Note: the PDK is modified. The flow below ran on ASAP7 with modified .lib files, in which the cells' delays, pin capacitances and power were randomly rescaled. The results are therefore not those of the original ASAP7. The other PDK files (.lef, .gds, wire RC) are unchanged.

===== src/rtl/reg_file_pkg.sv =====
// Shared constants and types for the scoreboarded register file.
package reg_file_pkg;
  localparam int DATA_W_DEF = 16;
  localparam int NREGS      = 8;
  localparam int ADDR_W     = 3;
  localparam int CNT_W      = 4;

  typedef logic [ADDR_W-1:0]     reg_addr_t;
  typedef logic [NREGS-1:0]      pend_vec_t;
  typedef logic [DATA_W_DEF-1:0] reg_word_t;
  typedef reg_word_t             reg_array_t [NREGS];

  // Population count of a pending vector.
  function automatic logic [CNT_W-1:0] pend_count(input pend_vec_t v);
    logic [CNT_W-1:0] n;
    n = '0;
    for (int i = 0; i < NREGS; i++) begin
      n = n + CNT_W'(v[i]);
    end
    return n;
  endfunction
endpackage


===== src/rtl/reg_file_sb_scoreboard.sv =====
// Pending-bit scoreboard: tracks reserved destinations and grants allocations.
module reg_scoreboard
  import reg_file_pkg::*;
(
  input  logic              clk,
  input  logic              rst_n,
  input  logic              alloc_en,
  input  logic [ADDR_W-1:0] alloc_addr,
  output logic              alloc_ok,
  input  logic              wb_en,
  input  logic [ADDR_W-1:0] wb_addr,
  output logic [NREGS-1:0]  pend,
  output logic [CNT_W-1:0]  pend_cnt
);
  logic      wb_hit;
  logic      alloc_set;
  pend_vec_t clr_mask;
  pend_vec_t set_mask;
  pend_vec_t pend_nxt;

  assign wb_hit = wb_en && (wb_addr != '0);

  // A same-cycle write-back frees the slot, so the reservation can be granted.
  assign alloc_ok = (alloc_addr == '0) || !pend[alloc_addr] ||
                    (wb_hit && (wb_addr == alloc_addr));

  assign alloc_set = alloc_en && alloc_ok && (alloc_addr != '0);

  always_comb begin
    clr_mask = '0;
    set_mask = '0;
    if (wb_hit)    clr_mask[wb_addr]    = 1'b1;
    if (alloc_set) set_mask[alloc_addr] = 1'b1;
    // Set applied after clear: a new reservation wins over the write-back.
    pend_nxt = (pend & ~clr_mask) | set_mask;
  end

  always_ff @(posedge clk) begin
    if (!rst_n) begin
      pend     <= '0;
      pend_cnt <= '0;
    end else begin
      pend     <= pend_nxt;
      pend_cnt <= pend_count(pend_nxt);
    end
  end
endmodule


===== src/rtl/reg_file_sb.sv =====
// 8-entry register file with write-back bypass and a pending-bit scoreboard.
module reg_file_sb
  import reg_file_pkg::*;
#(
  parameter int DATA_W = DATA_W_DEF
) (
  input  logic              clk,
  input  logic              rst_n,
  input  logic              alloc_en,
  input  logic [ADDR_W-1:0] alloc_addr,
  output logic              alloc_ok,
  input  logic              wb_en,
  input  logic [ADDR_W-1:0] wb_addr,
  input  logic [DATA_W-1:0] wb_data,
  input  logic [ADDR_W-1:0] ra_addr,
  input  logic [ADDR_W-1:0] rb_addr,
  output logic [DATA_W-1:0] ra_data,
  output logic [DATA_W-1:0] rb_data,
  output logic              ra_pend,
  output logic              rb_pend,
  output logic [CNT_W-1:0]  pend_cnt
);
  logic [DATA_W-1:0] regs [NREGS];
  logic [NREGS-1:0]  pend;
  logic              wb_hit;
  logic              ra_byp;
  logic              rb_byp;

  reg_scoreboard u_sb (
    .clk        (clk),
    .rst_n      (rst_n),
    .alloc_en   (alloc_en),
    .alloc_addr (alloc_addr),
    .alloc_ok   (alloc_ok),
    .wb_en      (wb_en),
    .wb_addr    (wb_addr),
    .pend       (pend),
    .pend_cnt   (pend_cnt)
  );

  assign wb_hit = wb_en && (wb_addr != '0);

  always_ff @(posedge clk) begin
    if (!rst_n) begin
      for (int i = 0; i < NREGS; i++) regs[i] <= '0;
    end else if (wb_hit) begin
      regs[wb_addr] <= wb_data;
    end
  end

  // R0 never matches the bypass since wb_hit excludes it.
  assign ra_byp = wb_hit && (wb_addr == ra_addr);
  assign rb_byp = wb_hit && (wb_addr == rb_addr);

  assign ra_data = ra_byp ? wb_data : ((ra_addr == '0) ? '0 : regs[ra_addr]);
  assign rb_data = rb_byp ? wb_data : ((rb_addr == '0) ? '0 : regs[rb_addr]);
  assign ra_pend = pend[ra_addr] && !ra_byp;
  assign rb_pend = pend[rb_addr] && !rb_byp;
endmodule


===== config.mk =====
export PLATFORM = asap7
export DESIGN_NAME = reg_file_sb
export DESIGN_NICKNAME = d
export VERILOG_FILES = /design/src/rtl/reg_file_pkg.sv /design/src/rtl/reg_file_sb_scoreboard.sv /design/src/rtl/reg_file_sb.sv
export SDC_FILE = /design/constraint.sdc
export NUM_CORES = 1
export LEC_CHECK = 0
export ABC_AREA = 1
export BUFFER_PORTS_ARGS = -buffer_cell BUFx2_ASAP7_75t_R
export CAP_MARGIN = 40
export CELL_PAD_IN_SITES_DETAIL_PLACEMENT = 0
export CELL_PAD_IN_SITES_GLOBAL_PLACEMENT = 2
export CORE_ASPECT_RATIO = 1.75
export CORE_MARGIN = 1
export CORE_UTILIZATION = 30
export CORNER = TC
export DETAILED_ROUTE_END_ITERATION = 8
export PLACE_DENSITY = 0.77
export SLEW_MARGIN = 25
export SYNTH_ARGS = -nofsm -noshare
export SYNTH_HDL_FRONTEND = slang
export SYNTH_SLANG_ARGS = --single-unit
export TC_NLDM_LIB_FILES = /design/modified/asap7sc7p5t_AO_RVT_TT_nldm_211120.lib /design/modified/asap7sc7p5t_INVBUF_RVT_TT_nldm_220122.lib /design/modified/asap7sc7p5t_OA_RVT_TT_nldm_211120.lib /design/modified/asap7sc7p5t_SIMPLE_RVT_TT_nldm_211120.lib /design/modified/asap7sc7p5t_SEQ_RVT_TT_nldm_220123.lib

===== constraint.sdc =====
# times in ps, capacitances in fF
create_clock -name clk -period 560 [get_ports clk]
set_input_delay 28 -clock clk [delete_from_list [all_inputs] [get_ports clk]]
set_output_delay 28 -clock clk [all_outputs]
set_load 10 [all_outputs]

===== asap7_excerpts/config.mk =====
# From asap7/config.mk (excerpt)
# The design's config.mk overrides what is set with ?=.
export DONT_USE_CELLS          = *x1p*_ASAP7* *xp*_ASAP7*
export DONT_USE_CELLS          += SDF* ICG*
export PLACE_DENSITY ?= 0.60
export MIN_ROUTING_LAYER       ?= M2
export MIN_CLK_ROUTING_LAYER   ?= M4
export MAX_ROUTING_LAYER       ?= M7

===== asap7_excerpts/tech.lef =====
# From asap7/lef/asap7_tech_1x_201209.lef (excerpt)
LAYER M1
  TYPE ROUTING ;
  DIRECTION VERTICAL ;
  PITCH 0.036 ;
  WIDTH 0.018 ;
END M1
LAYER M2
  TYPE ROUTING ;
  DIRECTION HORIZONTAL ;
  WIDTH 0.018 ;
  PITCH 0.045 0.036 ;
END M2
LAYER M3
  TYPE ROUTING ;
  DIRECTION VERTICAL ;
  PITCH 0.036 ;
  WIDTH 0.018 ;
END M3
LAYER M4
  TYPE ROUTING ;
  DIRECTION HORIZONTAL ;
  PITCH 0.048 ;
  WIDTH 0.024 ;
END M4
LAYER M5
  TYPE ROUTING ;
  DIRECTION VERTICAL ;
  PITCH 0.048 ;
  WIDTH 0.024 ;
END M5
LAYER M6
  TYPE ROUTING ;
  DIRECTION HORIZONTAL ;
  PITCH 0.064 ;
  WIDTH 0.032 ;
END M6
LAYER M7
  TYPE ROUTING ;
  DIRECTION VERTICAL ;
  PITCH 0.064 ;
  WIDTH 0.032 ;
  TYPE ROUTING ;
  DIRECTION VERTICAL ;
END M7
# From asap7/lef/asap7sc7p5t_28_R_1x_220121a.lef (excerpt)
SITE asap7sc7p5t
  CLASS CORE ;
  SIZE 0.054 BY 0.270 ;
END asap7sc7p5t

===== asap7_excerpts/setRC.tcl =====
# From asap7/setRC.tcl (excerpt)
# kohm/um and fF/um, for estimates until the routed wires are extracted.
set_layer_rc -layer M2 -resistance 4.62311E-02 -capacitance 1.84542E-01
set_layer_rc -layer M3 -resistance 3.63251E-02 -capacitance 1.53955E-01
set_layer_rc -layer M4 -resistance 2.03083E-02 -capacitance 1.89434E-01
set_layer_rc -layer M5 -resistance 1.93005E-02 -capacitance 1.71593E-01
set_layer_rc -layer M6 -resistance 1.18619E-02 -capacitance 1.76146E-01
set_layer_rc -layer M7 -resistance 1.25311E-02 -capacitance 1.47030E-01
set_wire_rc -signal -resistance 3.23151E-02 -capacitance 1.73323E-01
set_wire_rc -clock -resistance 5.13971E-02 -capacitance 1.44549E-01

===== asap7_excerpts/modified/cells.lib =====
/* modified .lib: these are not the original PDK's values */
/* An excerpt, not the whole library; the values are the modified ones that the flow read. It holds,
   for a selection of cell families, the type with the most instances after synthesis of the first
   run. Some cells of the worst setup path after layout of the first run are included. Some of that
   path's arcs have their delay table, with only the index points near the path's slews and loads.
   Of an arc's conditions, only those that set its delay on the path are kept. Further tables are
   examples, with their first few index points only. Units and nominal conditions, the same in each
   file, are given once. Everything else is left out. */
/* /design/modified/asap7sc7p5t_AO_RVT_TT_nldm_211120.lib (modified) */
library (asap7sc7p5t_AO_RVT_TT_nldm_211120) {
  delay_model : table_lookup;
  capacitive_load_unit (1,ff);
  leakage_power_unit : "1pW";
  time_unit : "1ps";
  voltage_unit : "1V";
  nom_voltage : 0.7;
  lu_table_template (delay_template_7x7_x1) {
    variable_1 : input_net_transition;
    variable_2 : total_output_net_capacitance;
  }
  power_lut_template (power_template_7x7_x1) {
    variable_1 : input_transition_time;
    variable_2 : total_output_net_capacitance;
  }
  cell (AO21x1_ASAP7_75t_R) {
    area : 0.08748;
    leakage_power () {
      value : 143.173;
    }
    pin (Y) {
      direction : output;
      function : "(A1 * A2) + (B)";
      max_capacitance : 46.08;
      internal_power () {
        related_pin : "B";
        when : "(!A1 * !A2)";
        rise_power (power_template_7x7_x1) {
          index_1 ("5, 10, 20");
          index_2 ("0.72, 1.44, 2.88");
          values ( \
            "0.0859112, 0.0893571, 0.0921783", \
            "0.0823752, 0.0856264, 0.0885513", \
            "0.0789106, 0.0816507, 0.0853417" \
          );
        }
      }
    }
    pin (A1) {
      direction : input;
      capacitance : 0.761754;
    }
    pin (A2) {
      direction : input;
      capacitance : 0.780927;
    }
    pin (B) {
      direction : input;
      capacitance : 0.78191;
    }
  }
  cell (AOI21x1_ASAP7_75t_R) {
    area : 0.11664;
    pin (Y) {
      direction : output;
      function : "(!A1 * !B) + (!A2 * !B)";
      max_capacitance : 23.04;
      timing () {
        related_pin : "A2";
        timing_sense : negative_unate;
        timing_type : combinational;
        cell_rise (delay_template_7x7_x1) {
          index_1 ("20, 40");
          index_2 ("0.72, 1.44, 2.88");
          values ( \
            "18.4924, 22.4923, 29.8905", \
            "23.1561, 27.9765, 36.4688" \
          );
        }
      }
    }
    pin (A1) {
      direction : input;
      capacitance : 1.52415;
    }
    pin (A2) {
      direction : input;
      capacitance : 1.31971;
    }
    pin (B) {
      direction : input;
      capacitance : 1.55409;
    }
  }
}
/* /design/modified/asap7sc7p5t_INVBUF_RVT_TT_nldm_220122.lib (modified) */
library (asap7sc7p5t_INVBUF_RVT_TT_nldm_211120) {
  lu_table_template (delay_template_7x7_x1) {
    variable_1 : input_net_transition;
    variable_2 : total_output_net_capacitance;
  }
  cell (BUFx2_ASAP7_75t_R) {
    area : 0.0729;
    leakage_power () {
      value : 130.969;
    }
    pin (Y) {
      direction : output;
      function : "A";
      max_capacitance : 92.16;
    }
    pin (A) {
      direction : input;
      capacitance : 0.491537;
    }
  }
  cell (BUFx3_ASAP7_75t_R) {
    area : 0.08748;
    pin (Y) {
      direction : output;
      function : "A";
      max_capacitance : 92.16;
      timing () {
        related_pin : "A";
        timing_sense : positive_unate;
        timing_type : combinational;
        cell_rise (delay_template_7x7_x1) {
          index_1 ("20, 40");
          index_2 ("5.76, 11.52");
          values ( \
            "29.3875, 37.8897", \
            "35.2392, 43.8485" \
          );
        }
      }
    }
    pin (A) {
      direction : input;
      capacitance : 0.579223;
    }
  }
  cell (INVx1_ASAP7_75t_R) {
    area : 0.04374;
    leakage_power () {
      value : 38.8807;
    }
    pin (Y) {
      direction : output;
      function : "!A";
      max_capacitance : 46.08;
      timing () {
        related_pin : "A";
        timing_sense : negative_unate;
        timing_type : combinational;
        cell_fall (delay_template_7x7_x1) {
          index_1 ("40, 80, 160");
          index_2 ("0.72, 1.44, 2.88, 5.76");
          values ( \
            "13.5344, 18.1791, 25.0749, 35.75", \
            "17.7047, 24.1923, 33.8605, 48.0853", \
            "22.9689, 31.8637, 45.2528, 65.0029" \
          );
        }
      }
    }
    pin (A) {
      direction : input;
      capacitance : 0.582732;
    }
  }
}
/* /design/modified/asap7sc7p5t_OA_RVT_TT_nldm_211120.lib (modified) */
library (asap7sc7p5t_OA_RVT_TT_nldm_211120) {
  lu_table_template (delay_template_7x7_x1) {
    variable_1 : input_net_transition;
    variable_2 : total_output_net_capacitance;
  }
  power_lut_template (power_template_7x7_x1) {
    variable_1 : input_transition_time;
    variable_2 : total_output_net_capacitance;
  }
  cell (OA22x2_ASAP7_75t_R) {
    area : 0.1458;
    leakage_power () {
      value : 152.666;
    }
    pin (Y) {
      direction : output;
      function : "(A1 * B1) + (A1 * B2) + (A2 * B1) + (A2 * B2)";
      max_capacitance : 92.16;
      internal_power () {
        related_pin : "B2";
        when : "(!A1 * A2 * !B1)";
        rise_power (power_template_7x7_x1) {
          index_1 ("5, 10, 20");
          index_2 ("1.44, 2.88");
          values ( \
            "0.165542, 0.173597", \
            "0.162221, 0.169973", \
            "0.157028, 0.162753" \
          );
        }
      }
    }
    pin (A1) {
      direction : input;
      capacitance : 0.596486;
    }
    pin (A2) {
      direction : input;
      capacitance : 0.638591;
    }
    pin (B1) {
      direction : input;
      capacitance : 0.545166;
    }
    pin (B2) {
      direction : input;
      capacitance : 0.604578;
    }
  }
  cell (OAI21x1_ASAP7_75t_R) {
    area : 0.11664;
    pin (Y) {
      direction : output;
      function : "(!A1 * !A2) + (!B)";
      max_capacitance : 46.08;
      timing () {
        related_pin : "A1";
        timing_sense : negative_unate;
        timing_type : combinational;
        cell_rise (delay_template_7x7_x1) {
          index_1 ("20, 40");
          index_2 ("1.44, 2.88, 5.76, 11.52");
          values ( \
            "19.4648, 25.633, 37.6611, 61.6827", \
            "25.3687, 32.7154, 45.0387, 68.8438" \
          );
        }
      }
    }
    pin (A1) {
      direction : input;
      capacitance : 1.21252;
    }
    pin (A2) {
      direction : input;
      capacitance : 1.03822;
    }
    pin (B) {
      direction : input;
      capacitance : 1.36325;
    }
  }
}
/* /design/modified/asap7sc7p5t_SIMPLE_RVT_TT_nldm_211120.lib (modified) */
library (asap7sc7p5t_SIMPLE_RVT_TT_nldm_211120) {
  lu_table_template (delay_template_7x7_x1) {
    variable_1 : input_net_transition;
    variable_2 : total_output_net_capacitance;
  }
  cell (AND2x2_ASAP7_75t_R) {
    area : 0.08748;
    leakage_power () {
      value : 113.837;
    }
    pin (Y) {
      direction : output;
      function : "(A * B)";
      max_capacitance : 92.16;
      timing () {
        related_pin : "A";
        timing_sense : positive_unate;
        timing_type : combinational;
        cell_rise (delay_template_7x7_x1) {
          index_1 ("5, 10, 20");
          index_2 ("1.44, 2.88");
          values ( \
            "21.9762, 26.0286", \
            "23.3461, 27.3862", \
            "25.9569, 29.9901" \
          );
        }
      }
    }
    pin (A) {
      direction : input;
      capacitance : 0.555825;
    }
    pin (B) {
      direction : input;
      capacitance : 0.60527;
    }
  }
  cell (FAx1_ASAP7_75t_R) {
    area : 0.20412;
    leakage_power () {
      value : 305.552;
    }
    pin (CON) {
      direction : output;
      function : "(!A * !B) + (!A * !CI) + (!B * !CI)";
      max_capacitance : 46.08;
      timing () {
        related_pin : "CI";
        timing_sense : negative_unate;
        timing_type : combinational;
        when : "(!A * B)";
        cell_rise (delay_template_7x7_x1) {
          index_1 ("20, 40");
          index_2 ("0.72, 1.44");
          values ( \
            "34.1736, 42.8945", \
            "43.6344, 52.6642" \
          );
        }
      }
    }
    pin (SN) {
      direction : output;
      function : "(A * B * !CI) + (A * !B * CI) + (!A * B * CI) + (!A * !B * !CI)";
      max_capacitance : 46.08;
    }
    pin (A) {
      direction : input;
      capacitance : 1.69907;
    }
    pin (B) {
      direction : input;
      capacitance : 1.85694;
    }
    pin (CI) {
      direction : input;
      capacitance : 1.38985;
    }
  }
  cell (NAND2x1_ASAP7_75t_R) {
    area : 0.08748;
    leakage_power () {
      value : 99.4467;
    }
    pin (Y) {
      direction : output;
      function : "(!A) + (!B)";
      max_capacitance : 46.08;
      timing () {
        related_pin : "A";
        timing_sense : negative_unate;
        timing_type : combinational;
        cell_rise (delay_template_7x7_x1) {
          index_1 ("5, 10, 20");
          index_2 ("0.72, 1.44, 2.88");
          values ( \
            "14.7355, 18.9446, 27.1544", \
            "17.1713, 21.5187, 29.701", \
            "22.366, 26.6314, 34.9151" \
          );
        }
      }
    }
    pin (A) {
      direction : input;
      capacitance : 0.92087;
    }
    pin (B) {
      direction : input;
      capacitance : 0.921008;
    }
  }
  cell (NOR2x1_ASAP7_75t_R) {
    area : 0.08748;
    leakage_power () {
      value : 81.2422;
    }
    pin (Y) {
      direction : output;
      function : "(!A * !B)";
      max_capacitance : 46.08;
      timing () {
        related_pin : "B";
        timing_sense : negative_unate;
        timing_type : combinational;
        cell_fall (delay_template_7x7_x1) {
          index_1 ("10, 20, 40, 80");
          index_2 ("1.44, 2.88");
          values ( \
            "11.3109, 16.1159", \
            "14.5374, 19.4697", \
            "19.1829, 25.6802", \
            "25.4413, 34.4023" \
          );
        }
      }
    }
    pin (A) {
      direction : input;
      capacitance : 1.07146;
    }
    pin (B) {
      direction : input;
      capacitance : 1.08838;
    }
  }
  cell (OR3x1_ASAP7_75t_R) {
    area : 0.08748;
    leakage_power () {
      value : 77.0535;
    }
    pin (Y) {
      direction : output;
      function : "(A) + (B) + (C)";
      max_capacitance : 46.08;
      timing () {
        related_pin : "A";
        timing_sense : positive_unate;
        timing_type : combinational;
        cell_rise (delay_template_7x7_x1) {
          index_1 ("5, 10");
          index_2 ("0.72, 1.44");
          values ( \
            "21.0214, 25.8567", \
            "23.669, 28.4951" \
          );
        }
      }
    }
    pin (A) {
      direction : input;
      capacitance : 0.538273;
    }
    pin (B) {
      direction : input;
      capacitance : 0.503286;
    }
    pin (C) {
      direction : input;
      capacitance : 0.503547;
    }
  }
  cell (TIELOx1_ASAP7_75t_R) {
    area : 0.04374;
    leakage_power () {
      value : 1.73837;
    }
    pin (L) {
      direction : output;
      function : "0";
    }
  }
  cell (XNOR2x2_ASAP7_75t_R) {
    area : 0.16038;
    leakage_power () {
      value : 222.345;
    }
    pin (Y) {
      direction : output;
      function : "(A * B) + (!A * !B)";
      max_capacitance : 92.16;
      timing () {
        related_pin : "A";
        timing_sense : positive_unate;
        timing_type : combinational;
        when : "B";
        cell_rise (delay_template_7x7_x1) {
          index_1 ("5, 10, 20");
          index_2 ("1.44, 2.88, 5.76");
          values ( \
            "25.6957, 30.0322, 37.4794", \
            "27.0505, 31.3865, 38.8352", \
            "29.6885, 34.0101, 41.431" \
          );
        }
      }
    }
    pin (A) {
      direction : input;
      capacitance : 0.924022;
    }
    pin (B) {
      direction : input;
      capacitance : 0.893331;
    }
  }
}
/* /design/modified/asap7sc7p5t_SEQ_RVT_TT_nldm_220123.lib (modified) */
library (asap7sc7p5t_SEQ_RVT_TT_nldm_220123) {
  lu_table_template (delay_template_7x7) {
    variable_1 : input_net_transition;
    variable_2 : total_output_net_capacitance;
  }
  power_lut_template (passive_power_template_7x1) {
    variable_1 : input_transition_time;
  }
  cell (DFFHQNx1_ASAP7_75t_R) {
    area : 0.2916;
    leakage_power () {
      value : 204.466;
    }
    pin (QN) {
      direction : output;
      function : "IQN";
      max_capacitance : 46.08;
      timing () {
        related_pin : "CLK";
        timing_sense : non_unate;
        timing_type : rising_edge;
        cell_fall (delay_template_7x7) {
          index_1 ("10, 20, 40");
          index_2 ("1.44, 2.88");
          values ( \
            "58.6505, 67.9651", \
            "62.3161, 71.6288", \
            "68.6212, 77.932" \
          );
        }
      }
    }
    pin (CLK) {
      direction : input;
      capacitance : 0.488978;
      internal_power () {
        when : "(!D * !QN)";
        fall_power (passive_power_template_7x1) {
          index_1 ("5, 10");
          values ( \
            "0.499238, 0.496252" \
          );
        }
      }
    }
    pin (D) {
      direction : input;
      capacitance : 0.575587;
    }
    ff (IQN,IQNN) {
      clocked_on : "CLK";
      next_state : "!D";
    }
  }
}

(results with the modified .lib)
# Cells and area after synthesis of the first run, for the excerpt's cell types

Cells by type:

| cell type                     | count | area of all instances (um2) |
|---|---|---|
| AO21x1                        | 155   | 13.559 |
| INVx1                         | 126   | 5.511 |
| DFFHQNx1                      | 122   | 35.575 |
| OA22x2                        | 121   | 17.642 |
| NOR2x1                        | 48    | 4.199 |
| BUFx2                         | 45    | 3.280 |
| OR3x1                         | 16    | 1.400 |
| OAI21x1                       | 15    | 1.750 |
| AND2x2                        | 15    | 1.312 |
| BUFx3                         | 11    | 0.962 |
| NAND2x1                       | 11    | 0.962 |
| XNOR2x2                       | 7     | 1.123 |
| FAx1                          | 3     | 0.612 |
| AOI21x1                       | 2     | 0.233 |
| TIELOx1                       | 1     | 0.044 |
| types not in the excerpt (21) | 201   | 21.462 |
| all cells                     | 899   | 109.627 |

# Worst setup path after layout of the first run, arc by arc

Extracted parasitics: loads include the wires, and delays are computed at the effective capacitance, not at the whole load.

Path type: register -> register
Launch clock arrival: 88.0 ps

Arcs:

| cell type | timing arc | transitions  | input wire delay (ps) | input transition (ps) | fanout | load capacitance (fF) | cell delay (ps) | arrival at the output (ps) |
|---|---|---|---|---|---|---|---|---|
| DFFHQNx1  | CLK -> QN  | rise -> fall | 0.0                   | 13.5                  | 2      | 1.95                  | 63.2            | 151.2 |
| NOR2x1    | A -> Y     | fall -> rise | 0.2                   | 32.7                  | 1      | 1.16                  | 17.4            | 168.8 |
| OAI21x1   | A2 -> Y    | rise -> fall | 0.1                   | 19.4                  | 1      | 1.48                  | 14.5            | 183.4 |
| AOI21x1   | A2 -> Y    | fall -> rise | 0.1                   | 26.6                  | 1      | 1.84                  | 26.3            | 209.9 |
| NOR2x1    | B -> Y     | rise -> fall | 0.4                   | 36.9                  | 2      | 1.77                  | 19.9            | 230.1 |
| OAI21x1   | A1 -> Y    | fall -> rise | 0.1                   | 21.1                  | 3      | 3.26                  | 27.5            | 257.7 |
| BUFx3     | A -> Y     | rise -> rise | 0.3                   | 39.8                  | 5      | 6.37                  | 35.8            | 293.7 |
| OAI21x1   | A2 -> Y    | rise -> fall | 0.6                   | 26.3                  | 3      | 2.58                  | 19.6            | 313.9 |
| INVx1     | A -> Y     | fall -> rise | 0.1                   | 27.3                  | 2      | 2.29                  | 21.4            | 335.5 |
| NOR2x1    | A -> Y     | rise -> fall | 0.2                   | 27.3                  | 1      | 1.25                  | 17.2            | 352.8 |
| NOR2x1    | B -> Y     | fall -> rise | 0.1                   | 17.3                  | 1      | 1.76                  | 15.9            | 368.8 |
| FAx1      | CI -> CON  | rise -> fall | 0.2                   | 21.0                  | 1      | 0.65                  | 27.7            | 396.7 |
| FAx1      | CON -> SN  | fall -> rise | 0.0                   | 40.8                  | 1      | 0.64                  | 31.5            | 428.2 |
| INVx1     | A -> Y     | rise -> fall | 0.0                   | 52.2                  | 1      | 1.45                  | 20.0            | 448.3 |
| FAx1      | CI -> CON  | fall -> rise | 0.1                   | 22.3                  | 1      | 0.69                  | 34.8            | 483.2 |
| INVx1     | A -> Y     | rise -> fall | 0.0                   | 53.3                  | 1      | 1.74                  | 21.8            | 505.0 |
| FAx1      | A -> CON   | fall -> rise | 0.0                   | 24.8                  | 1      | 1.06                  | 41.3            | 546.3 |
| FAx1      | CON -> SN  | rise -> fall | 0.0                   | 59.2                  | 1      | 1.17                  | 36.3            | 582.6 |
| NOR2x1    | A -> Y     | fall -> rise | 0.1                   | 58.5                  | 1      | 0.70                  | 18.1            | 600.9 |

Data arrival time: 600.9 ps
Required time: 626.5 ps
Setup slack: 25.6 ps

(results with the modified .lib)
==> run metrics, run 1 <==
count leader, synth AO21x1; Crit. End Element register; Initial Util 30.28%; first-pass GRT wire length 4701 um; ys async rst share 0%; r2r worst-path depth 16; Avg Inst Size Synth 0.1219 um^2; H-tree depth 4; DR WL/cell 2.811 um; layout cell share with drive strength beyond 1 43.64%; CP Class reg -> reg; Cells after Synth 899; Placement Rows 93; Achievable Freq 1871 MHz; Port Buffers 69; Synth area leader DFFHQNx1; cts repair resizes 0; clk slew on worst S/H paths 13 ps; startpoint type of the worst setup path register; Placer Congestion 0.5449; area of the core 362.0 um^2; Tot GR Track Use 8.850%; CP startpoint u_sb.pend[7]$_SDFF_PN0_; Worst Max-Slew Pin Slew 229.5 ps; 1st-pass router iterations 4; top cells by count, synth AO21x1, INVx1, DFFHQNx1; vias in the first global route 7804; Critical R2R Launch u_sb.pend[7]$_SDFF_PN0_; M3 WL 1683 um; DRC Markers 0; Req. time, crit path 627 ps; Die ar. 448.9 um^2; Die Ht 27.29 um; Die Wd 16.45 um; Synth Flop Type DFFHQNx1; final setup fails 0; Tmin final 534.4 ps; CTS tree done; Sw Pwr 0.2328 mW; first-iteration detailed-routing DRC count 155; Vias 8639; syn nets 934; Final #Nets 989; top post-synthesis cells by area DFFHQNx1, OA22x2, AO21x1; IO Count 71; Skew-Pair Late Insertion Delay 89 ps; total power 0.8884 mW; count of state elements after synthesis 122; P&R area growth vs syn 13.99%; detailed placement HPWL 2071 um; clk_skew 6.781 ps; leak pwr 100.6 nW; register area share after synthesis 32.45%; pin count of the biggest net entering global routing 36; clock tree buffer depth 2; Clock Sink Count 122; Power Internal 0.6554 mW; logic gate share of total power 18.7%; CP Max Fanout 5; RSZ-0062 raised after global routing yes; Switching Fraction 26.21%; Reg power frac 27.0%; cts bufs inserted 17; VDD IR max 2693 uV; worst path arrival time 601 ps; RR Endpoint u_sb.pend_cnt[1]$_SDFF_PN0_; Clk pwr share 54.3%; final hold violation count 0; worst hold path type in -> reg; Max Slew Vio Count 0; via/cell ratio 7.493; post-route ant nets 0; status finished clean; post-layout util 34.52%; post-route clock period utilization 95.43%; PwrDens 7109 nW/um^2; M2 wire length 1250 um; area of the mapped netlist 109.6 um^2; Diodes inserted 0; Syn. warnings 1; Distinct cells, synth 36; CP Capture Point u_sb.pend_cnt[1]$_SDFF_PN0_; M4 WL post-DR 277 um; CTS Root Cell BUFx8; Yosys top cell area share 32.45%; Routed Wire Length 3241 um; Max-slew headroom 28.29%; GRT overflow 0; max-cap violations 0; reg2reg setup slack 26 ps
[how the worst min path moves through the flow]
stage                                          from  slack [ps]  depth (start not counted)                         to
final                                    wb_data[0]           5                          4   regs[2][0]$_SDFFCE_PN0P_
after global placement    regs[5][12]$_SDFFCE_PN0P_          74                          2  regs[5][12]$_SDFFCE_PN0P_
after floorplan                         wb_data[12]          63                          3  regs[1][12]$_SDFFCE_PN0P_
after CTS                               wb_data[12]           6                          4  regs[1][12]$_SDFFCE_PN0P_
after global routing                     wb_data[6]           5                          4   regs[5][6]$_SDFFCE_PN0P_
after detailed placement   regs[5][8]$_SDFFCE_PN0P_          75                          2   regs[5][8]$_SDFFCE_PN0P_
[power by group through the flow]
stage,Sequential (mW),Clock [mW],Combinational (mW)
floorplan,0.246,0,0.132
global placement,0.246,0,0.165
detailed placement,0.246,0,0.166
global route,0.240,0.496,0.172
CTS,0.240,0.486,0.166
finish,0.240,0.482,0.166
[cells by family (layout without fill, tap and decap cells)]
group | after synthesis | in the layout | share of synthesized area (%)
AOI/OAI and AO/OA | 418 | 418 | 43.84
xor gates and xnor gates | 10 | 10 | 1.476
adders and majority gates | 4 | 4 | 0.6783
buffers and inverters | 240 | 308 | 12.81
DFF | 122 | 122 | 32.45
other | 1 | 1 | 0.03990
and+or+nand+nor | 104 | 104 | 8.711
[per-stage QoR]
step	std cells	cell area, um^2	setup slack, ps	hold WS, ps	TNS [ps]
after floorplan	899	109.6	21.11	62.89	0
after global placement	1115	116.9	11.70	73.91	0
after detailed placement	1117	117.2	3.855	74.91	0
after CTS	1150	124.6	24.71	6.489	0
after global routing	1153	125.0	-5.861	4.839	-5.861
final	1153	125.0	25.58	4.531	0
[final cells by class]
type                    instances  area (um^2)
fillers                      1783        237.1
multi-input cells             536        59.97
tie cells                       1      0.04374
repair buffers                102        8.311
well taps                     186        5.424
flip-flops and latches        122        35.58
clock buffers                  29        7.071
clock inverters                 3       0.2333
inverters                     174        8.340
[state kept, by name, summed over array words and instances (netlist names)]
signal and cells:
regs 112, u_sb.pend_cnt 3, u_sb.pend 7
[worst max-delay path, cell delays in order (launching register included)]
cell and delay [ps]:
DFFHQNx1 63, NOR2x1 17, OAI21x1 15, AOI21x1 26, NOR2x1 20, OAI21x1 28
BUFx3 36, OAI21x1 20, INVx1 21, NOR2x1 17, NOR2x1 16, FAx1 59
INVx1 20, FAx1 35, INVx1 22, FAx1 78, NOR2x1 18
[what timing repair did]
item / in CTS / in global routing
hold endpoints to repair: 1 / 0
hold buffers: 1 / 0
endpoints found under the setup margin: 0 / 1
setup buffers: 0 / 1
[metal layers]
metal | GRT usage, % | part of all wire, %
M7 | 0 | 0
M6 | 0 | 0
M5 | 1.336 | 0.93
M4 | 2.368 | 8.5
M3 | 19.02 | 52
M2 | 20.01 | 39
[layout by cell type (no fill, tap or decap), types with 3 or more instances in the layout]
| cell type | instances |
|---|---|
| AO21x1 | 155 |
| INVx1 | 126 |
| DFFHQNx1 | 122 |
| OA22x2 | 121 |
| OA21x2 | 84 |
| BUFx2 | 71 |
| NOR2x1 | 48 |
| INVx2 | 47 |
| BUFx3 | 25 |
| BUFx16f | 18 |
| OR3x1 | 16 |
| OAI21x1 | 15 |
| AND2x2 | 15 |
| NAND2x1 | 11 |
| AO22x1 | 11 |
| AOI221x1 | 11 |
| BUFx4f | 9 |
| AO32x1 | 8 |
| XNOR2x2 | 7 |
| BUFx6f | 7 |
| AND3x1 | 5 |
| OAI22x1 | 4 |
| NAND2x2 | 4 |
| FAx1 | 3 |
Note: power is estimated with default switching activity, not from simulation.
==> run 2, diff against run 1 <==
--- a/config.mk
+++ b/config.mk
@@ -11,11 +11,11 @@
 export CELL_PAD_IN_SITES_DETAIL_PLACEMENT = 0
 export CELL_PAD_IN_SITES_GLOBAL_PLACEMENT = 2
 export CORE_ASPECT_RATIO = 1.75
-export CORE_MARGIN = 1
+export CORE_MARGIN = 1.5
 export CORE_UTILIZATION = 30
 export CORNER = TC
 export DETAILED_ROUTE_END_ITERATION = 8
-export PLACE_DENSITY = 0.77
+export PLACE_DENSITY = 0.75
 export SLEW_MARGIN = 25
 export SYNTH_ARGS = -nofsm -noshare
 export SYNTH_HDL_FRONTEND = slang
==> constraint.sdc (replaced) <==
# times in ps, capacitances in fF
create_clock -name clk -period 582 [get_ports clk]
set_input_delay 29.1 -clock clk [delete_from_list [all_inputs] [get_ports clk]]
set_output_delay 29.1 -clock clk [all_outputs]
set_load 10 [all_outputs]
(results with the modified .lib)
==> run 2 against run 1 <==
  * Critical path depth shrank 1
  * Clock power shrank 14%
  * Die area increased by 10%
  * Cell count fell by 0.69%
  * Register-to-register slack gained 9 ps
  * Worst hold slack improved by 2.8 ps
  * Utilization fell by 0.33 points
  * Critical endpoint unchanged
  * Largest cell class unchanged
==> run metrics, run 2 (same netlist as run 1, synthesis figures left out) <==
Worst Max-Slew Pin Slew 212.5 ps (-16.95 ps); startpoint type of the worst setup path register; DRC Markers 0 (unchanged); Port Buffers 69 (unchanged); leak pwr 98.55 nW (-2.0%); worst hold path type in -> reg; CTS Hold Buffers Added 0 (-1); vias in the first global route 7696 (-1.4%); clock tree buffer depth 2 (unchanged); Req. time, crit path 645 ps (+19 ps); Clock Sink Count 122 (unchanged); IO Count 71 (unchanged); detailed placement HPWL 2233 um (+7.9%); Die ar. 493.6 um^2 (+10%); RSZ-0062 raised after global routing no; Placement Rows 93 (unchanged); post-route clock period utilization 94.11% (-1.3 points); Vias 8462 (-2.0%); CP Max Fanout 4 (-1); most common cell after layout, fill and taps aside AO21x1; postcts setup bufs 0 (unchanged); M2 wire length 1313 um (+5.0%); CP Class reg -> reg; first-pass GRT wire length 4802 um (+2.1%); Tmin final 547.7 ps (+13.32 ps); Max-slew headroom 33.58% (+5.3 points); Initial Util 30.28% (unchanged); Die Wd 17.45 um (+6.1%); PwrDens 6500 nW/um^2 (-8.6%); Fillers 1796 (+0.73%); status finished clean; design area 123.8 um^2 (-0.96%); via/cell ratio 7.390 (-1.4%); layout cell share with drive strength beyond 1 43.17% (-0.47 points); max reg flops 112 (unchanged); VDD IR max 2266 uV (-16%); Biggest register regs; post-layout util 34.19% (-0.33 points); cts bufs inserted 17 (unchanged); Die Ht 28.29 um (+3.7%); commonest cells after routing, fill and taps aside AO21x1, INVx1, DFFHQNx1; first-iteration detailed-routing DRC count 169 (+9.0%); GRT overflow 0 (unchanged); clk slew on worst S/H paths 13 ps (about the same); max-cap violations 0 (unchanged); Diodes inserted 0 (unchanged); register area 35.58 um^2 (unchanged); clk_skew 5.662 ps (-1.119 ps); post-route ant nets 0 (unchanged); area occupied by multi-input gates 59.97 um^2 (unchanged); Crit. End Element register; 1st-pass router iterations 4 (unchanged); H-tree depth 4 (unchanged); DR WL/cell 2.928 um (+4.2%); Placer Congestion 0.5525 (+1.4%); Tot GR Track Use 8.186% (-0.66 points); M4 WL post-DR 279 um (+0.72%); final setup fails 0 (unchanged); Max Slew Vio Count 0 (unchanged); pin count of the biggest net entering global routing 35 (-2.8%); setup tns final 0 ps (unchanged); placed cell areas 117.2 um^2 (about the same); cts repair resizes 0 (unchanged); CTS tree done; CTS Root Cell BUFx8; worst path arrival time 611 ps (+10 ps); M3 WL 1729 um (+2.7%); area of the core 362.0 um^2 (unchanged); Routed Wire Length 3353 um (+3.5%); P&R area growth vs syn 12.90%; Skew-Pair Late Insertion Delay 83 ps (-6 ps); final hold violation count 0 (unchanged); Achievable Freq 1826 MHz (-2.4%); WHS 7.285 ps (+2.754 ps); Final #Nets 984 (-0.51%); largest registers regs: 112 flops, u_sb.pend: 7 flops, u_sb.pend_cnt: 3 flops
## run 2: cell types whose count changed in the layout (fill, tap and decap cells not counted), sizes merged
cell / delta
BUF: -8
## run 2: critical path, stage by stage (launching register included)
cell and delay, ps:
DFFHQNx1 76, NOR2x1 24, OAI21x1 22, AOI21x1 21, NOR2x1 18, OAI21x1 20
OAI21x1 33, XNOR2x2 51, NOR2x1 12, NOR2x1 17, FAx1 65, INVx1 23
FAx1 29, INVx1 22, FAx1 76, NOR2x1 18
## run 2: cell type report
class,count,share of cell area (%)
Clock buffer,26,4.959
Clock inverter,3,0.1767
Inverter,174,6.738
Multi-Input combinational cell,536,48.45
Sequential cell,122,28.74
Tap cell,186,4.382
Tie cell,1,0.03534
Timing Repair Buffer,97,6.514
## run 2: worst paths after layout
kind                                 start                           to  slack (ps)  cells after the start
setup / recovery   u_sb.pend[4]$_SDFF_PN0_  u_sb.pend_cnt[1]$_SDFF_PN0_          34                     15
hold / removal                       rst_n      u_sb.pend[3]$_SDFF_PN0_           7                      2
hold reg to reg   regs[5][8]$_SDFFCE_PN0P_     regs[5][8]$_SDFFCE_PN0P_          74                      2
setup reg to reg   u_sb.pend[4]$_SDFF_PN0_  u_sb.pend_cnt[1]$_SDFF_PN0_          34                     15
## run 2: per-layer routing
layer | track usage, % | part of all wire (%) | up-vias
M5 | 1.267 | 0.95 | 0
M7 | 0 | 0 | -
M6 | 0 | 0 | 0
M3 | 17.75 | 52 | 465
M2 | 18.22 | 39 | 4790
M4 | 2.152 | 8.3 | 27
M1 | - | - | 3180
## run 2: power by group
part	leakage (nW)	switching (mW)	internal, mW
Combinational	65.6	0.102	0.0582
Sequential	23.9	0.00526	0.226
Clock	9.11	0.112	0.301
## run 2: per-stage QoR
stage | std cells | power, mW | setup WS, ps
2_1_floorplan | 899 | 0.3634 | 43.11
3_3_place_gp | 1110 | 0.3954 | 27.85
3_5_place_dp | 1114 | 0.3971 | 25.75
4_1_cts | 1143 | 0.8086 | 31.75
5_1_grt | 1145 | 0.8234 | 9.810
6_report | 1145 | 0.8045 | 34.26
==> run 3, diff against run 2 <==
--- a/config.mk
+++ b/config.mk
@@ -5,7 +5,6 @@
 export SDC_FILE = /design/constraint.sdc
 export NUM_CORES = 1
 export LEC_CHECK = 0
-export ABC_AREA = 1
 export BUFFER_PORTS_ARGS = -buffer_cell BUFx2_ASAP7_75t_R
 export CAP_MARGIN = 40
 export CELL_PAD_IN_SITES_DETAIL_PLACEMENT = 0
@@ -15,7 +14,7 @@
 export CORE_UTILIZATION = 30
 export CORNER = TC
 export DETAILED_ROUTE_END_ITERATION = 8
-export PLACE_DENSITY = 0.75
+export PLACE_DENSITY = 0.76
 export SLEW_MARGIN = 25
 export SYNTH_ARGS = -nofsm -noshare
 export SYNTH_HDL_FRONTEND = slang
(results with the modified .lib)
==> run 3 against run 2 <==
  * Die area is essentially flat
  * Worst hold slack gained 5.8 ps
  * Clock-buffer cell count decreased by 3
  * Flip-flop and latch count unchanged
  * Synthesized area up 0.11%
  * Cell count is 4.7% higher
  * Clock power is essentially flat
==> run metrics, run 3 <==
status finished clean; largest family of logic cells by synthesized area compound AO/OA/AOI/OAI gates; largest registers regs: 112 flops, u_sb.pend: 7 flops, u_sb.pend_cnt: 3 flops; Req. time, crit path 649 ps (+3 ps); WP buf/inv 3 (+1); Power Internal 0.5771 mW (-1.4%); top cells by count, synth AO21x1, INVx1, DFFHQNx1; Skew-Pair Late Insertion Delay 84 ps (about the same); Port Buffers 69 (unchanged); slowest stage cell, crit path FAx1; Final #Nets 1040 (+5.7%); Initial Util 30.31% (+0.032 points); syn nets 999 (+7.0%); clk slew on worst S/H paths 13 ps (about the same); Achievable Freq 1770 MHz (-3.0%); cts bufs inserted 17 (unchanged); post-route clock period utilization 97.06% (+2.9 points); post-synthesis compound-gate area fraction 28.75% (-15 points); leak pwr 107.4 nW (+9.0%); ys async rst share 0% (unchanged); first-pass GRT wire length 4885 um (+1.7%); CP cell instances AND2x2 -> AO21x1 -> OA33x2 -> AO21x1 -> AO32x1 -> XNOR2x1 -> XNOR2x1 -> FAx1 -> INVx1 -> FAx1 -> INVx1 -> FAx1 -> INVx1 -> AND2x2; GRT overflow 0 (unchanged); Syn. warnings 1 (unchanged); Vias 9250 (+9.3%); layout cell share with drive strength beyond 1 27.54% (-16 points); xor and xnor area share after synthesis 1.634% (+0.16 points); area of the core 362.0 um^2 (unchanged); Routed Wire Length 3446 um (+2.8%); count of state elements after synthesis 122 (unchanged); Cells after Synth 964 (+7.2%); RSZ-0062 raised after global routing yes; Fillers 1797 (+0.056%); clk_skew 5.711 ps (+0.04903 ps); DRC Markers 0 (unchanged); Die Ht 28.30 um (about the same); CTS tree done; H-tree depth 4 (unchanged); max reg flops 112 (unchanged); area of the mapped netlist 109.7 um^2 (+0.11%); final setup fails 0 (unchanged); Max-slew headroom 34.28% (+0.70 points); detailed placement HPWL 2246 um (+0.60%); Tot GR Track Use 8.239% (+0.053 points); Die Wd 17.46 um (about the same); simple-gate share of the synthesized area 24.47% (+16 points); cts repair resizes 0 (unchanged); Synth Flop Type DFFHQNx1; clock tree buffer depth 2 (unchanged); Largest stage delay, worst path 65 ps (-11 ps); Clock Sink Count 122 (unchanged); register area share after synthesis 32.42% (-0.034 points); worst hold path type in -> reg; Max Slew Vio Count 0 (unchanged); dpl ws 6.348 ps (-19.40 ps); count leader, synth AO21x1; top post-synthesis cells by area DFFHQNx1, AO21x1, OA211x2; post-synthesis adder-cell area fraction 0.6776% (-0.00072 points); total power 0.7958 mW (-1.1%); Tmin final 564.9 ps (+17.13 ps); P&R area growth vs syn 12.67%; Placement Rows 93 (unchanged); Avg Inst Size Synth 0.1138 um^2 (-6.6%); Reg power frac 29.0% (+0.3 points); Clk pwr share 51.6% (+0.2 points); IO Count 71 (unchanged); Distinct cells, synth 26 (-28%); setup tns final 0 ps (unchanged); Placer Congestion 0.5740 (+3.9%); Switching Fraction 27.47% (+0.20 points); DR WL/cell 2.874 um (-1.9%); via/cell ratio 7.715 (+4.4%); Crit path max-delay family compound AO/OA/AOI/OAI gates; commonest cells after routing, fill and taps aside AO21x1, INVx1, DFFHQNx1; post-route ant nets 0 (unchanged); CP Class reg -> reg; Sw Pwr 0.2186 mW (-0.37%); most common cell after layout, fill and taps aside AO21x1; Worst Max-Slew Pin Slew 210.3 ps (-2.234 ps); startpoint type of the worst setup path register; first-iteration detailed-routing DRC count 285 (+69%); Biggest register regs; reg2reg setup slack 17 ps (-17 ps); CTS Root Cell BUFx8; Final WS setup 17.13 ps (-17.13 ps); vias in the first global route 8035 (+4.4%); pin count of the biggest net entering global routing 87 (+150%); Synth area leader DFFHQNx1; max-cap violations 0 (unchanged); Yosys top cell area share 32.42% (-0.034 points); 1st-pass router iterations 4 (unchanged); Die ar. 494.1 um^2 (about the same); VDD IR max 2355 uV (+4.0%); Crit. End Element register; logic gate share of total power 19.4% (-0.5 points); PwrDens 6436 nW/um^2 (-0.99%); CP Max Fanout 3 (-1); worst path arrival time 632 ps (+20 ps); final hold violation count 0 (unchanged); Diodes inserted 0 (unchanged)
[run 3: worst paths after layout]
| kind | start | end | cells after the start |
|---|---|---|---|
| hold reg to reg | regs[6][13]$_SDFFCE_PN0P_ | regs[6][13]$_SDFFCE_PN0P_ | 3 |
| setup / recovery | u_sb.pend[7]$_SDFF_PN0_ | u_sb.pend_cnt[1]$_SDFF_PN0_ | 14 |
| setup reg to reg | u_sb.pend[7]$_SDFF_PN0_ | u_sb.pend_cnt[1]$_SDFF_PN0_ | 14 |
| hold / removal | wb_data[1] | regs[7][1]$_SDFFCE_PN0P_ | 3 |
[run 3: worst register-to-register path, stage by stage (launching register included)]
cell	delay, ps
DFFHQNx1	59
AND2x2	29
AO21x1	30
OA33x2	40
AO21x1	37
AO32x1	52
XNOR2x1	33
XNOR2x1	30
FAx1	65
INVx1	21
FAx1	29
INVx1	22
FAx1	62
INVx1	15
AND2x2	24
[run 3: per-layer routing]
layer	vias to the layer above	global-route usage, %	wire length, um
M3	597	17.30	1757
M4	76	2.345	331
M2	5151	17.72	1249
M1	3424	-	-
M5	2	2.565	104
M6	0	0	3
M7	-	0	0
[run 3: kinds of logic after synthesis]
| family | after synthesis |
|---|---|
| buf+inv | 225 |
| simple gates | 306 |
| compound gates | 295 |
| other cells | 1 |
| xor+xnor | 11 |
| flops | 122 |
| fa+ha+maj | 4 |
[run 3: cell type report]
type                       instances  area, um^2  share of cell area, %
clock buffer                      23       5.919                  4.787
clock inverter                     4      0.2916                 0.2358
timing repair buffer             121       9.944                  8.042
multi-input combinational        616       60.94                  49.29
tap                              186       5.424                  4.386
inverter                         126       5.511                  4.457
sequential                       122       35.58                  28.77
tie                                1     0.04374                0.03537
[run 3: power groups by stage]
| stage | clock (mW) | sequential (mW) | combinational [mW] |
|---|---|---|---|
| 3_5_place_dp | 0 | 0.236 | 0.151 |
| 2_1_floorplan | 0 | 0.236 | 0.123 |
| 3_3_place_gp | 0 | 0.236 | 0.151 |
| 5_1_grt | 0.421 | 0.231 | 0.160 |
| 4_1_cts | 0.413 | 0.231 | 0.154 |
| 6_report | 0.411 | 0.231 | 0.155 |
[run 3: timing repair]
item                                    4_1_cts  5_1_grt
hold buffers                                 16        0
hold endpoints to repair                    104        0
endpoints found under the setup margin        0        1
setup buffers                                 0        0
[run 3: metrics by stage]
stage               instances  instance area, um^2  hold slack, ps  utilization, %
floorplan                 964                109.7           75.96               -
global placement         1146                115.0           82.72           31.76
detailed placement       1148                115.3           82.78           31.84
CTS                      1191                122.7           10.11           33.88
global route             1199                123.7           12.57           34.15
finish                   1199                123.7           13.06           34.15
